--- src/rtl/rw_read_sched_if.sv ---
// ---------------------------------------------------------------------------
// rw_read_sched_if
//
// Purpose: bundles every handshake and status signal of the read-RW thread
// scheduler so the scheduler and its surroundings share one definition.
//
// Signal groups:
//   requester side : req_valid, req_ready, req_task, req_cq_slot
//   task output    : task_out_valid, task_out_ready, task_out, cq_slot_out,
//                    thread_id_out
//   thread return  : free_valid, free_thread
//   status         : n_free, busy
//
// Modports:
//   slave  - the scheduler itself (drives req_ready, the task output and
//            the status signals).
//   master - the environment around it (requesters, the downstream read-RW
//            stage and the thread retire path).
// ---------------------------------------------------------------------------
interface rw_read_sched_if #(
  parameter int N_REQ  = 4,
  parameter int N_TH   = 8,
  parameter int TASK_W = 32,
  parameter int SLOT_W = 4
);
  localparam int TH_W  = $clog2(N_TH);
  localparam int CNT_W = TH_W + 1;

  // requester side
  logic [N_REQ-1:0]             req_valid;
  logic [N_REQ-1:0]             req_ready;
  logic [N_REQ-1:0][TASK_W-1:0] req_task;
  logic [N_REQ-1:0][SLOT_W-1:0] req_cq_slot;

  // registered task output
  logic                         task_out_valid;
  logic                         task_out_ready;
  logic [TASK_W-1:0]            task_out;
  logic [SLOT_W-1:0]            cq_slot_out;
  logic [TH_W-1:0]              thread_id_out;

  // thread return
  logic                         free_valid;
  logic [TH_W-1:0]              free_thread;

  // status
  logic [CNT_W-1:0]             n_free;
  logic                         busy;

  modport slave (
    input  req_valid, req_task, req_cq_slot, task_out_ready,
           free_valid, free_thread,
    output req_ready, task_out_valid, task_out, cq_slot_out, thread_id_out,
           n_free, busy
  );

  modport master (
    output req_valid, req_task, req_cq_slot, task_out_ready,
           free_valid, free_thread,
    input  req_ready, task_out_valid, task_out, cq_slot_out, thread_id_out,
           n_free, busy
  );
endinterface

--- src/rtl/rw_read_sched.sv ---
// ---------------------------------------------------------------------------
// rw_read_sched
//
// Purpose: thread-allocating arbiter in front of the read-RW stage. Each
// cycle it picks at most one requester round-robin, binds its task to the
// lowest-numbered free read-thread ID and presents {task, CQ slot, thread}
// on a registered valid/ready output. Threads come back to the pool through
// the free port when the downstream stage retires them.
//
// Ports:
//   clk   - clock, all state on the rising edge
//   rstn  - synchronous active-low reset
//   bus   - rw_read_sched_if.slave: requester handshake, task output,
//           thread free port, n_free / busy status
//
// Parameters:
//   N_REQ         - number of requesters (>= 2)
//   N_TH          - thread pool size (>= 2)
//   TASK_W        - task descriptor width
//   SLOT_W        - CQ slot width
//   REPORT_ERRORS - 1 enables simulation messages on illegal frees
// ---------------------------------------------------------------------------
module rw_read_sched #(
  parameter int N_REQ         = 4,
  parameter int N_TH          = 8,
  parameter int TASK_W        = 32,
  parameter int SLOT_W        = 4,
  parameter bit REPORT_ERRORS = 1'b1
) (
  input  logic           clk,
  input  logic           rstn,
  rw_read_sched_if.slave bus
);
  localparam int TH_W  = $clog2(N_TH);
  localparam int RR_W  = $clog2(N_REQ);
  localparam int CNT_W = TH_W + 1;

  localparam logic [RR_W:0]    N_REQ_W  = (RR_W+1)'(N_REQ);
  localparam logic [CNT_W-1:0] N_TH_CNT = CNT_W'(N_TH);

  // -------------------------------------------------------------------------
  // State
  // -------------------------------------------------------------------------
  logic [N_TH-1:0]   fmap_reg,       fmap_next;
  logic [RR_W-1:0]   rr_reg,         rr_next;
  logic [CNT_W-1:0]  n_free_reg,     n_free_next;
  logic              out_valid_reg,  out_valid_next;
  logic [TASK_W-1:0] out_task_reg,   out_task_next;
  logic [SLOT_W-1:0] out_slot_reg,   out_slot_next;
  logic [TH_W-1:0]   out_thread_reg, out_thread_next;

  // -------------------------------------------------------------------------
  // Round-robin winner search
  // -------------------------------------------------------------------------
  logic            any_req;
  logic [RR_W-1:0] win;
  logic [RR_W:0]   idx_wide;

  // Offsets are scanned from the far end back toward rr so that the
  // nearest asserted requester (smallest offset from rr) is written last.
  always_comb begin
    any_req  = 1'b0;
    win      = '0;
    idx_wide = '0;
    for (int i = N_REQ - 1; i >= 0; i--) begin
      idx_wide = {1'b0, rr_reg} + (RR_W+1)'(i);
      if (idx_wide >= N_REQ_W) begin
        idx_wide = idx_wide - N_REQ_W;
      end
      if (bus.req_valid[idx_wide[RR_W-1:0]]) begin
        any_req = 1'b1;
        win     = idx_wide[RR_W-1:0];
      end
    end
  end

  // -------------------------------------------------------------------------
  // Thread allocation: lowest-index free thread in the registered bitmap
  // -------------------------------------------------------------------------
  logic [TH_W-1:0] alloc_id;

  always_comb begin
    alloc_id = '0;
    for (int i = N_TH - 1; i >= 0; i--) begin
      if (fmap_reg[i]) begin
        alloc_id = TH_W'(i);
      end
    end
  end

  // -------------------------------------------------------------------------
  // Grant decision
  // -------------------------------------------------------------------------
  logic out_slot_free;
  logic load_ok;
  logic grant;

  // The output register can take a new task when it is empty or being
  // drained this cycle; a task is only accepted if a thread is available.
  // rstn gates the grant so req_ready stays low while reset is held.
  assign out_slot_free = !out_valid_reg || bus.task_out_ready;
  assign load_ok       = out_slot_free && (fmap_reg != '0);
  assign grant         = rstn && load_ok && any_req;

  for (genvar gi = 0; gi < N_REQ; gi++) begin : g_ready
    assign bus.req_ready[gi] = grant && (win == RR_W'(gi));
  end

  // -------------------------------------------------------------------------
  // Free port validation
  // -------------------------------------------------------------------------
  // free_match is one-hot on a legal ID and all-zero for an ID beyond the
  // pool, which doubles as the range check.
  logic [N_TH-1:0] free_match;
  logic            free_in_range;
  logic            free_already;
  logic            free_ok;
  logic            free_err;

  for (genvar gi = 0; gi < N_TH; gi++) begin : g_free_match
    assign free_match[gi] = (bus.free_thread == TH_W'(gi));
  end

  assign free_in_range = |free_match;
  assign free_already  = |(free_match & fmap_reg);
  assign free_ok       = bus.free_valid && free_in_range && !free_already;
  assign free_err      = bus.free_valid && !(free_in_range && !free_already);

  // -------------------------------------------------------------------------
  // Next-state: bitmap, pointer, counter
  // -------------------------------------------------------------------------
  // A freed thread is never the one being allocated (it is not free in the
  // registered bitmap), so clear and set never collide on the same bit.
  for (genvar gi = 0; gi < N_TH; gi++) begin : g_fmap_next
    assign fmap_next[gi] = (fmap_reg[gi] && !(grant && (alloc_id == TH_W'(gi))))
                         || (free_ok && free_match[gi]);
  end

  always_comb begin
    rr_next = rr_reg;
    if (grant) begin
      rr_next = (win == RR_W'(N_REQ - 1)) ? '0 : win + 1'b1;
    end
  end

  always_comb begin
    n_free_next = n_free_reg;
    case ({grant, free_ok})
      2'b10:   n_free_next = n_free_reg - 1'b1;
      2'b01:   n_free_next = n_free_reg + 1'b1;
      default: n_free_next = n_free_reg;
    endcase
  end

  // -------------------------------------------------------------------------
  // Next-state: output register
  // -------------------------------------------------------------------------
  // A grant reloads the register, which also covers drain-and-refill on the
  // same edge. Without a grant a drained entry just goes invalid; the data
  // fields keep their last value.
  always_comb begin
    out_valid_next  = out_valid_reg;
    out_task_next   = out_task_reg;
    out_slot_next   = out_slot_reg;
    out_thread_next = out_thread_reg;
    if (grant) begin
      out_valid_next  = 1'b1;
      out_task_next   = bus.req_task[win];
      out_slot_next   = bus.req_cq_slot[win];
      out_thread_next = alloc_id;
    end else if (out_valid_reg && bus.task_out_ready) begin
      out_valid_next  = 1'b0;
    end
  end

  // -------------------------------------------------------------------------
  // Registers
  // -------------------------------------------------------------------------
  always_ff @(posedge clk) begin
    if (!rstn) begin
      fmap_reg       <= '1;
      rr_reg         <= '0;
      n_free_reg     <= N_TH_CNT;
      out_valid_reg  <= 1'b0;
      out_task_reg   <= '0;
      out_slot_reg   <= '0;
      out_thread_reg <= '0;
    end else begin
      fmap_reg       <= fmap_next;
      rr_reg         <= rr_next;
      n_free_reg     <= n_free_next;
      out_valid_reg  <= out_valid_next;
      out_task_reg   <= out_task_next;
      out_slot_reg   <= out_slot_next;
      out_thread_reg <= out_thread_next;
    end
  end

  // Illegal frees are dropped by the logic above; this only reports them.
  always_ff @(posedge clk) begin
    if (REPORT_ERRORS && rstn) begin
      assert (!free_err)
        else $error("rw_read_sched: illegal free of thread %0d", bus.free_thread);
    end
  end

  // -------------------------------------------------------------------------
  // Outputs
  // -------------------------------------------------------------------------
  assign bus.task_out_valid = out_valid_reg;
  assign bus.task_out       = out_task_reg;
  assign bus.cq_slot_out    = out_slot_reg;
  assign bus.thread_id_out  = out_thread_reg;
  assign bus.n_free         = n_free_reg;
  assign bus.busy           = out_valid_reg || (n_free_reg != N_TH_CNT);

endmodule

--- src/flat_wrapper.sv ---
// flat-port wrapper written by rule: the top's interface ports become plain ports
module rw_read_sched_flat 
#(
  parameter int N_REQ         = 4,
  parameter int N_TH          = 8,
  parameter int TASK_W        = 32,
  parameter int SLOT_W        = 4,
  parameter bit REPORT_ERRORS = 1'b1
)
  (clk, rstn, bus_req_valid, bus_req_task, bus_req_cq_slot, bus_task_out_ready, bus_free_valid, bus_free_thread, bus_req_ready, bus_task_out_valid, bus_task_out, bus_cq_slot_out, bus_thread_id_out, bus_n_free, bus_busy);
  rw_read_sched_if #(.N_REQ(N_REQ), .N_TH(N_TH), .TASK_W(TASK_W), .SLOT_W(SLOT_W)) bus_i ();
  input  logic clk;
  input  logic rstn;
  input wire logic [$bits(bus_i.req_valid)-1:0] bus_req_valid;
  input wire logic [$bits(bus_i.req_task)-1:0] bus_req_task;
  input wire logic [$bits(bus_i.req_cq_slot)-1:0] bus_req_cq_slot;
  input wire logic [$bits(bus_i.task_out_ready)-1:0] bus_task_out_ready;
  input wire logic [$bits(bus_i.free_valid)-1:0] bus_free_valid;
  input wire logic [$bits(bus_i.free_thread)-1:0] bus_free_thread;
  output wire logic [$bits(bus_i.req_ready)-1:0] bus_req_ready;
  output wire logic [$bits(bus_i.task_out_valid)-1:0] bus_task_out_valid;
  output wire logic [$bits(bus_i.task_out)-1:0] bus_task_out;
  output wire logic [$bits(bus_i.cq_slot_out)-1:0] bus_cq_slot_out;
  output wire logic [$bits(bus_i.thread_id_out)-1:0] bus_thread_id_out;
  output wire logic [$bits(bus_i.n_free)-1:0] bus_n_free;
  output wire logic [$bits(bus_i.busy)-1:0] bus_busy;
  assign bus_i.req_valid = bus_req_valid;
  assign bus_i.req_task = bus_req_task;
  assign bus_i.req_cq_slot = bus_req_cq_slot;
  assign bus_i.task_out_ready = bus_task_out_ready;
  assign bus_i.free_valid = bus_free_valid;
  assign bus_i.free_thread = bus_free_thread;
  assign bus_req_ready = bus_i.req_ready;
  assign bus_task_out_valid = bus_i.task_out_valid;
  assign bus_task_out = bus_i.task_out;
  assign bus_cq_slot_out = bus_i.cq_slot_out;
  assign bus_thread_id_out = bus_i.thread_id_out;
  assign bus_n_free = bus_i.n_free;
  assign bus_busy = bus_i.busy;
  rw_read_sched #(.N_REQ(N_REQ), .N_TH(N_TH), .TASK_W(TASK_W), .SLOT_W(SLOT_W), .REPORT_ERRORS(REPORT_ERRORS)) u_core (.clk(clk), .rstn(rstn), .bus(bus_i));
endmodule
--- config.mk ---
export PLATFORM = ihp-sg13g2
export DESIGN_NAME = rw_read_sched_flat
export DESIGN_NICKNAME = d
export VERILOG_FILES = /design/src/rtl/rw_read_sched_if.sv /design/src/rtl/rw_read_sched.sv /design/src/flat_wrapper.sv
export SDC_FILE = /design/constraint.sdc
export NUM_CORES = 1
export LEC_CHECK = 0
export ABC_CLOCK_PERIOD_IN_PS = 2200
export BUFFER_PORTS_ARGS = -buffer_cell sg13g2_buf_2
export CAP_MARGIN = 0
export CORE_AREA = 20 20 160 163
export CTS_BUF_LIST = sg13g2_buf_16
export DETAILED_ROUTE_END_ITERATION = 16
export DIE_AREA = 0 0 180 183
export GPL_TIMING_DRIVEN = 0
export HOLD_SLACK_MARGIN = 0.15
export PLACE_DENSITY_LB_ADDON = 0.25
export SYNTH_ARGS = -nofsm -noshare
export SYNTH_HDL_FRONTEND = slang
export SYNTH_SLANG_ARGS = --single-unit
--- constraint.sdc ---
create_clock -name clk -period 2.2 [get_ports clk]
set_input_delay 0.44 -clock clk [delete_from_list [all_inputs] [get_ports clk]]
set_output_delay 0.44 -clock clk [all_outputs]
set_load 0.05 [all_outputs]
Yosys cells after proc, flatten, opt, wreduce, memory -nomap -nowiden
Index checks and enable logic that the tools add are counted.
{ "word_totals": {"wordCells": 145, "register_bits": 54} }
{ "op_classes": {"n_reduce_logical": 62, "n_lt_le_gt_ge": 9, "addsub": 10, "n_eq_ne": 20, "n_mux": 36, "bitwise": 1} }
{ "ops": {"columns": ["cell", "n"], "rows": [
  ["$bmux W32 S2", 1],
  ["$logic_and A1 B1 Y1", 34],
  ["$mux W32", 1],
  ["$eq A3 B3 Y1 const B", 8],
  ["$mux W3", 8],
  ["$mux W2", 9],
  ["$reduce_or A8 Y1", 2],
  ["$lt A2 B3 Y1 const B", 5],
  ["$eq A3 B2 Y1 const B", 4],
  ["$logic_not A1 Y1", 10],
  ["$logic_or A1 B1 Y1", 10],
  ["$mux W1", 10],
  ["$ge A3 B3 Y1 const B", 3],
  ["$and A8 B8 Y8", 1],
  ["$bmux W1 S2", 4],
  ["$bmux W4 S2", 1],
  ["$pmux W4 S2", 1],
  ["$reduce_bool A8 Y1", 1],
  ["$sub A2 B1 Y2 const B", 4],
  ["$add A2 B2 Y3 const B", 2],
  ["$eq A2 B2 Y1 const B", 3],
  ["$eq A3 B1 Y1 const B", 2],
  ["$logic_not A3 Y1", 2],
  ["$add A4 B1 Y4 const B", 1],
  ["9 further kinds", 11]
]} }

Depth between registers and ports, before layout
Gate-level depths: netlist (run 1).
{ "logic_depth": {"depth_word": 14, "ltp_mapped": 10} }

Least setup slack after synthesis (run 1)
No wires, ideal clock.
{ "synth_path": {"kind": "input -> output", "from": "in bus_req_valid[3]", "to": "out bus_req_ready[0]", "cell_stages": 8, "t_arrival_ns": 1.576, "required_ns": 1.760, "setup_slack_ns": 0.184, "cell_sequence": "buf_4 nor4_2 nor2_2 and2_1 buf_4 buf_4 nand2_1 nor3_1"} }
{ "synth_via": {"elab_chain_cells": 8, "word_cells_on_any_way": 19} }
{ "synth_lines": {"columns": ["element", "line_no", "source"], "rows": [
  ["start, declared", "flat_wrapper.sv:14", "input wire logic [$bits(bus_i.req_valid)-1:0] bus_req_valid;"],
  ["$bmux W1 S2", "rw_read_sched.sv:70", "if (bus.req_valid[idx_wide[RR_W-1:0]]) begin"],
  ["$mux W1 (not written as such)", "rw_read_sched.sv:70", null],
  ["$mux W2 / $mux W1 (equally long branches) (4 in a row)", "rw_read_sched.sv:70", null],
  ["$logic_not A2 Y1 / $logic_and A1 B1 Y1 (equally long branches)", "rw_read_sched.sv:106, rw_read_sched.sv:103", null],
  ["$logic_and A1 B1 Y1 *", "rw_read_sched.sv:106", "assign bus.req_ready[gi] = grant && (win == RR_W'(gi));"],
  ["end, declared", "flat_wrapper.sv:20", "output wire logic [$bits(bus_i.req_ready)-1:0] bus_req_ready;"]
]} }
Mark *: on every way between the ends. The rest lies on a longest branch, timed or not. The select of a mux whose other input is x is not followed.

Worst setup path in the final report (run 1)
Same ends and word-level chain as after synthesis.

==> results of run 1 <==
[per-stage QoR]
step | TNS (ns) | instances
floorplan | 0 | 482
global placement | 0 | 679
detailed placement | -0.237 | 710
CTS | 0 | 721
global route | 0 | 721
finish | 0 | 721
[final cells by class]
type                       instances  share of cell area
multi-input combinational        320               0.367
sequential                        54               0.277
timing repair buffer             228               0.213
buffer                            43              0.0510
clock buffer                       9              0.0428
tie                               54              0.0411
inverter                          11             0.00647
clock inverter                     2             0.00114
[Yosys cell counts, drive strengths merged]
master  number
a21o         5
a21oi       48
a221oi      38
and2         9
and4         1
buf         43
dfrbpq      54
inv         11
mux2        44
nand2       55
nand2b       7
nand3       14
nand3b       4
nand4        2
nor2        14
nor2b        8
nor3         6
nor4         3
o21ai       54
or2          4
or3          1
or4          1
tiehi        1
xnor2        2
[timing repair]
action	4_1_cts	5_1_grt
endpoints found under the setup margin	2	2
endpoints found under the hold margin	0	0
gates resized for setup	5	1
[worst register-to-register path: stages, from the launching register on]
cell and delay [ns]:
dfrbpq_1 0.19, buf_4 0.10, buf_2 0.12, o21ai_1 0.09, a221oi_1 0.14, buf_2 0.14, buf_8 0.09, buf_4 0.13
buf_8 0.10, buf_2 0.14, mux2_1 0.18, nand2_1 0.04, a21oi_1 0.07
[how the worst max path moves through the flow]
stage / slack [ns] / depth (start not counted) / endpoint / start
floorplan: 0.18 / 8 / bus_req_ready[0] / bus_req_valid[3]
global placement: 0.25 / 9 / bus_req_ready[2] / bus_req_valid[3]
detailed placement: -0.12 / 11 / bus_req_ready[0] / bus_req_valid[2]
CTS: 0.03 / 11 / bus_req_ready[0] / u_core.rr_reg[1]
global route: 0.01 / 11 / bus_req_ready[2] / u_core.rr_reg[1]
finish: 0.11 / 10 / bus_req_ready[0] / bus_req_valid[3]
[layer usage]
metal	up-vias	routed length, um	global-route usage
Metal3	87	9870	0.143
Metal4	0	458	0
Metal1	2132	-	-
Metal2	1839	11400	0.224
Metal5	-	0	0
[cell families after synthesis]
kind of cell / Yosys count / share of synthesized area
compound gates: 145 / 0.231
mux: 44 / 0.119
flops: 54 / 0.395
other cells: 1 / 0.00108
xor+xnor: 2 / 0.00433
buf+inv: 54 / 0.0818
simple gates: 129 / 0.168
[power by group]
group	switching [mW]	internal (mW)
sequential	0.0430	1.44
combinational	0.490	0.356
clock	0.291	0.597
==> results.yml, run 1 <==
status:
  status: "finished, final reports clean"
clock_tree:
  numCtsBuffers: 9
  clock_latency_ns: 0.16
  post-cts-setup-buffer-count: 0
  cts_tree: "built"
  htreeDepth: 3
  ctsHoldBuffers: 0
  cts_root_buffer: "buf_16"
  tritoncts_num_sinks: 54
  clockBufferDepth: 2
  cts.reportedPaths.clkPinSlew_ns: 0.02
worst_setup_path:
  worstPathCellList: "buf_4, nor4_2, nor2_2, and2_1, buf_4, buf_4, buf_2, nand2_1, nor3_1, buf_4"
  worstPathArrival_ns: 1.65
  ff2ff_setup_slack_ns: 0.54
  worstSetupPathType: "in2out"
  cp-end-kind: "primary output"
  reg2reg_to: "u_core.bus.task_out[28]"
  critPathLaunchType: "primary input"
  required_ns: 1.76
  r2r_cells: 12
  cp_max_fo: 8
  cpMaxStageDelayCell: "buf_4"
  reg2reg_from: "u_core.rr_reg[1]"
  crit_family: "buffers and inverters"
  worst-path-buf-inv: 5
  path_common_cell: "buf_4"
  slowest_delay_ns: 0.17
finish:
  diodes: 0
  n_fill_cell: 1195
  largest_reg_flops: 32
  final_common_cell: "buf_2"
  nets: 876
  utilization: 0.488
  regArea_sq_um: 2650
  multi_input_area_sq_um: 3500
  final_area_sq_um: 9530
  drive_gt1_frac: 0.347
  area_growth_pct: 42.3
  final_cell_mix: "218 x buf_2, 54 x o21ai_1, 54 x nand2_1, 54 x dfrbpq_1, 54 x tiehi"
global_route:
  antenna_found_initial: 0
  grt.total_usage: 0.0892
  grt_pass1_wl_mm: 32.2
  grt_max_degree: 9
  overflow: 0
  grt_pass1_vias: 4474
routing:
  drt-initial-drc-count: 215
  drtPass1Iterations: 4
  drc: 0
  wl_per_cell_um: 30.1
  via_count: 4058
  drt-total-wl_mm: 21.7
  vias_per_cell: 5.63
  ant_nets: 0
floorplanning:
  start_util: 0.343
  dieArea_sq_um: 32900
  die_x_um: 180
  ios: 204
  die_y_um: 183
  coreArea_sq_um: 19500
  rows: 37
  tap_cells: 0
placement:
  dp_hpwl_mm: 18.6
  io_buffers: 197
  pre_cts_slack_ns: -0.120
  placed_area_sq_um: 9100
  gp_congestion: 0.637
synthesis:
  yosys.area.top_type_share: 0.395
  yosysSeqAreaShare: 0.395
  yosysWarningCount: 1
  avgSynthCellArea_sq_um: 15.6
  ys_seq_elements: 54
  synth_top_cell_by_area: "dfrbpq_1"
  yosysUniqueCellTypes: 31
  netlist_top_cells_area: "dfrbpq_1 39%, mux2_1 12%, a221oi_1 8.2%, o21ai_1 7.3%, a21oi_1 6.4%"
  syn_area_sq_um: 6700
  synthCells: 429
pwr:
  p_leak_nw: 680
  power_density_nw_per_um2: 338
  total_power_mw: 3.22
  ir_worst_vdd_uv: 2900
sta:
  rsz0062_at_grt: "no"
  finalCriticalPeriod_ns: 2.09
  hold_ws_ns: 0.288
  setup_ws_ns: 0.107
  setup_viol: 0
  finalCritPeriodShare: 0.951
  relSlewSlack: 0.912
  fmax_mhz: 478
  drv_fanout: 0
  finalHoldViolCount: 0
  worst-slew-pin-transition_ns: 0.221
  fin_worst_skew_ns: 0.00221
  report.final.slew_viol_count: 0
run:
  drv_cap: 0
worst_hold_path:
  whs_path_depth: 2
  whs_endpoint: "u_core.bus.thread_id_out[2]"
  hp-start: "u_core.bus.thread_id_out[2]"
  hold_class: "reg2reg"
Note: power is estimated with default switching activity, not from simulation.
==> inputs of run 2 (changes only) <==
ABC_AREA = 1   (was not set)
CORE_AREA = 20 20 138 141   (was 20 20 160 163)
DIE_AREA = 0 0 158 161   (was 0 0 180 183)
SETUP_SLACK_MARGIN = 0.15   (was not set)
==> results.yml, run 2 <==
finish:
  utilization: 0.790
  n_fill_cell: 597
  drive_gt1_frac: 0.439
  largest_reg_flops: 32
  regArea_sq_um: 2650
  diodes: 0
  final_area_sq_um: 10900
  multi_input_area_sq_um: 3930
  final_cell_mix: "211 x buf_2, 102 x nand2_1, 55 x a21oi_1"
  stdcell_count: 839
  nets: 994
  area_growth_pct: 47.7
  final_common_cell: "buf_2"
placement:
  io_buffers: 200
  pre_cts_slack_ns: -0.755
  placed_area_sq_um: 9800
  gp_congestion: 0.630
  dp_hpwl_mm: 19.3
  dp.cells: 806
worst_setup_path:
  required_ns: 1.76
  ff2ff_setup_slack_ns: 0.15
  r2r_cells: 20
  cp_max_fo: 3
  worstSetupPathType: "in2out"
  reg2reg_to: "u_core.bus.task_out[27]"
  cp-end-kind: "primary output"
  worstSetupStartpoint: "bus_req_valid[0]"
  worstPathArrival_ns: 1.68
  critPathLaunchType: "primary input"
  reg2reg_from: "u_core.rr_reg[0]"
global_route:
  grt_pass1_wl_mm: 34.1
  grt_pass1_vias: 4715
  grt.total_usage: 0.124
  overflow: 0
  antenna_found_initial: 0
  grt_max_degree: 9
synthesis:
  yosys.area.top_type_share: 0.359
  yosysSeqAreaShare: 0.359
  synth_commonest_cells: "105 x nand2_1, 57 x a21oi_1, 54 x dfrbpq_1, 54 x o21ai_1, 47 x a21oi_2"
  yosysUniqueCellTypes: 28
  ys_seq_elements: 54
  syn_area_sq_um: 7370
  netlist_top_cells_area: "dfrbpq_1 36%, nand2_1 10%, a21oi_2 9.3%, a21oi_1 7.0%, o21ai_1 6.6%"
  synth_top_cell_by_area: "dfrbpq_1"
  yosysWarningCount: 1
  avgSynthCellArea_sq_um: 14.1
  synth_top_flop_cell: "dfrbpq_1"
  synth_most_common_cell: "nand2_1"
  synthCells: 521
sta:
  relSlewSlack: 0.902
  fin_worst_skew_ns: 0.00191
  worst-slew-pin-transition_ns: 0.246
  setup_ws_ns: 0.0826
  drv_fanout: 0
  hold_ws_ns: 0.284
  setup_viol: 0
  report.final.slew_viol_count: 0
  finalHoldViolCount: 0
  finalCriticalPeriod_ns: 2.12
  rsz0062_at_grt: "yes"
  fmax_mhz: 472
  finalCritPeriodShare: 0.962
routing:
  drt-total-wl_mm: 23.9
  drc: 0
  drtPass1Iterations: 4
  drt-initial-drc-count: 314
  ant_nets: 0
  vias_per_cell: 5.60
  wl_per_cell_um: 28.5
  via_count: 4695
clock_tree:
  cts.reportedPaths.clkPinSlew_ns: 0.02
  cts_root_buffer: "buf_16"
  cts_tree: "built"
  clock_latency_ns: 0.16
  tritoncts_num_sinks: 54
  htreeDepth: 3
  clockBufferDepth: 2
  numCtsBuffers: 9
  ctsHoldBuffers: 0
worst_hold_path:
  hp-start: "u_core.bus.thread_id_out[1]"
  hold_class: "reg2reg"
  whs_path_depth: 2
  whs_endpoint: "u_core.bus.thread_id_out[1]"
floorplanning:
  die_x_um: 158
  tap_cells: 0
  start_util: 0.535
  dieArea_sq_um: 25400
  ios: 204
  coreArea_sq_um: 13800
  rows: 31
  die_y_um: 161
status:
  status: "finished, final reports clean"
pwr:
  power_density_nw_per_um2: 449
  p_leak_nw: 285
  ir_worst_vdd_uv: 8340
run:
  drv_cap: 0
run 2: changes by cell type after synthesis, moves of 25 or more:
cell / delta
and3_1: +25
nand2_1: +51
mux2_1: -44
nand2_2: +37
a221oi_1: -38
a21oi_2: +46
run 2: what timing repair did:
action                     4_1_cts  5_1_grt
pin swaps                        4       19
setup buffers                    8       14
gates resized for setup         39       35
setup endpoints to repair       41       38
run 2: final cells by class:
type	count	area share
timing repair buffer	254	0.245
multi-input combinational	403	0.361
inverter	28	0.0145
sequential	54	0.243
clock inverter	2	0.00100
clock buffer	9	0.0375
buffer	35	0.0620
tie	54	0.0360
run 2: cells by family (layout without fill, tap and decap cells):
kind of cell / Yosys count / count (layout) / share of synthesized area
xor gates and xnor gates: 4 / 4 / 0.00788
DFF: 54 / 54 / 0.359
other: 1 / 54 / 0.000985
and+or+nand+nor: 241 / 241 / 0.290
buffers and inverters: 63 / 328 / 0.113
AOI/OAI and AO/OA: 158 / 158 / 0.229
run 2: power by group:
group | switching (mW) | internal (mW)
registers | 0.0571 | 1.49
logic | 1.31 | 1.15
clock network | 0.291 | 0.597
run 2: critical path, stage by stage:
cell	delay [ns]
buf_2	0.05
inv_1	0.05
o21ai_1	0.22
nor2_2	0.11
o21ai_1	0.19
nand2_1	0.11
o21ai_1	0.07
buf_2	0.13
nand2_2	0.09
nor2_2	0.09
buf_8	0.10
run 2: metal layers:
| metal | part of all wire | vias up | wire length, um | GRT usage |
|---|---|---|---|---|
| Metal3 | 0.41 | 196 | 9870 | 0.184 |
| Metal1 | - | 2367 | - | - |
| Metal2 | 0.54 | 2130 | 12800 | 0.321 |
| Metal4 | 0.051 | 2 | 1220 | 0.00371 |
| Metal5 | 0.000084 | - | 2 | 0 |
run 2: worst max path at each step:
stage	to	slack, ns	cells past startpoint
detailed placement	u_core.bus.task_out[23]	-0.75	16
CTS	u_core.bus.task_out[23]	0.15	18
finish	bus_req_ready[2]	0.08	11
global placement	bus_req_ready[0]	0.14	10
global route	bus_req_ready[0]	0.01	11
floorplan	bus_req_ready[3]	0.18	7
run 2: per-stage QoR:
| stage | TNS [ns] | power [mW] |
|---|---|---|
| 2_1_floorplan | 0 | 2.90 |
| 3_3_place_gp | 0 | 3.37 |
| 3_5_place_dp | -12.34 | 3.54 |
| 4_1_cts | 0 | 4.54 |
| 5_1_grt | 0 | 5.08 |
| 6_report | 0 | 4.89 |
==> inputs of run 3 (changes only) <==
SETUP_SLACK_MARGIN = 0.1   (was 0.15)
==> results.yml, run 3 (same netlist as run 2, synthesis figures left out) <==
floorplanning:
  tap_cells: 0
  ios: 204
  start_util: 0.535
  die_x_um: 158
  dieArea_sq_um: 25400
  rows: 31
  die_y_um: 161
  coreArea_sq_um: 13800
global_route:
  grt.total_usage: 0.123
  gr-usage-metal4: 0.00424
  busiest_layer: "Metal2"
  grt_max_degree: 9
  use_metal3: 0.183
  grt_pass1_wl_mm: 33.9
  grtUsagemetal2: 0.319
  overflow: 0
  grt_pass1_vias: 4688
  antenna_found_initial: 0
sta:
  finalHoldViolCount: 0
  relSlewSlack: 0.914
  worst-slew-pin-transition_ns: 0.215
  report.final.slew_viol_count: 0
  finalCritPeriodShare: 0.955
  finalCriticalPeriod_ns: 2.10
  hold_ws_ns: 0.286
  fin_setup_tns_ns: 0
  rsz0062_at_grt: "yes"
  fin_worst_skew_ns: 0.00152
  drv_fanout: 0
  fmax_mhz: 476
  setup_viol: 0
worst_setup_path:
  worstPathArrival_ns: 1.66
  cp_max_fo: 3
  cp-end-kind: "primary output"
  path_common_cell: "o21ai_1"
  critPathLaunchType: "primary input"
  required_ns: 1.76
  cpMaxStageDelayCell: "o21ai_1"
  slowest_delay_ns: 0.18
  worstSetupPathType: "in2out"
  worstPathCellList: "buf_2, inv_1, o21ai_1, and2_1, nor2_2, o21ai_1, nand2_1, o21ai_1, buf_2, nand2_2, nor2_2, buf_8"
clock_tree:
  tritoncts_num_sinks: 54
  cts_root_buffer: "buf_16"
  ctsHoldBuffers: 0
  cts.reportedPaths.clkPinSlew_ns: 0.02
  htreeDepth: 3
  clockBufferDepth: 2
  numCtsBuffers: 9
  clock_latency_ns: 0.16
  cts_tree: "built"
placement:
  dp_hpwl_mm: 19.3
  gp_congestion: 0.630
  io_buffers: 200
pwr:
  ir_worst_vdd_uv: 6770
  power_density_nw_per_um2: 437
  p_leak_nw: 294
finish:
  area_growth_pct: 42.6
  drive_gt1_frac: 0.435
  n_fill_cell: 638
  final_cell_mix: "217 x buf_2, 103 x nand2_1, 57 x a21oi_1"
  final_common_cell: "buf_2"
  largest_reg_flops: 32
  nets: 982
  diodes: 0
routing:
  vias_per_cell: 5.66
  ant_nets: 0
  drt-initial-drc-count: 297
  drt-total-wl_mm: 23.3
  wl_per_cell_um: 28.2
  drtPass1Iterations: 5
  drc: 0
  via_count: 4679
status:
  status: "finished, final reports clean"
run:
  drv_cap: 0
worst_hold_path:
  hold_class: "reg2reg"
==> run 3: cell count changes in the layout (fill, tap and decap cells not counted), moves of 2 or more <==
| cell | previous run | this run |
|---|---|---|
| buf_1 | 36 | 27 |
| buf_2 | 211 | 217 |
| a21oi_1 | 55 | 57 |
| buf_4 | 10 | 13 |
| buf_16 | 21 | 16 |
| a21oi_2 | 49 | 47 |
| buf_8 | 20 | 13 |
==> run 3: worst max-delay path, delay by kind of cell <==
kind	cells	cell delay, ns
AND/OR/NAND/NOR	5	0.50
AO/OA/AOI/OAI	3	0.36
buffers and inverters	4	0.34
==> run 3: path summary, 6_finish.rpt <==
check                           slack [ns]                         from                     endpoint  cells after the start
worst max register to register        0.15             u_core.rr_reg[0]      u_core.bus.task_out[23]                     16
worst min-delay path                  0.29  u_core.bus.thread_id_out[1]  u_core.bus.thread_id_out[1]                      2
worst max-delay path                  0.10             bus_req_valid[2]             bus_req_ready[0]                     12
worst min register to register        0.29  u_core.bus.thread_id_out[1]  u_core.bus.thread_id_out[1]                      2
==> run 3: routing by layer <==
| layer | part of all wire | wire (um) |
|---|---|---|
| Metal2 | 0.52 | 12200 |
| Metal3 | 0.42 | 9730 |
| Metal4 | 0.059 | 1370 |
| Metal5 | 0 | 0 |
==> run 3: power by group <==
| part | switching, mW | internal [mW] |
|---|---|---|
| clock | 0.290 | 0.597 |
| sequential | 0.0567 | 1.49 |
| combinational | 1.24 | 0.914 |
| total | 1.59 | 3.00 |
==> run 3: layout make-up <==
| class | instances | area, sq um | share of cell area |
|---|---|---|---|
| sequential | 54 | 2650 | 0.252 |
| inverter | 28 | 156 | 0.0149 |
| multi-input combinational | 403 | 3910 | 0.373 |
| buffer | 35 | 675 | 0.0642 |
| clock buffer | 9 | 408 | 0.0389 |
| timing repair buffer | 242 | 2300 | 0.219 |
| tie | 54 | 392 | 0.0373 |
| clock inverter | 2 | 10.9 | 0.00104 |
==> run 3: through the flow <==
step,setup slack (ns),instances,cell area (sq um),power [mW],utilization
final,0.100,827,10500,4.59,0.762
after CTS,0.110,821,10400,4.52,0.752
after detailed placement,-0.755,806,9800,3.54,0.711
after global placement,0.143,774,9570,3.37,0.694
after global routing,0.0194,827,10500,4.78,0.762
after floorplan,0.179,574,7750,2.90,-
==> run 3: what timing repair did <==
item / CTS / global route
pin swaps: 4 / 6
endpoints found under the setup margin: 41 / 36
setup buffers: 4 / 6
gates resized for setup: 31 / 15
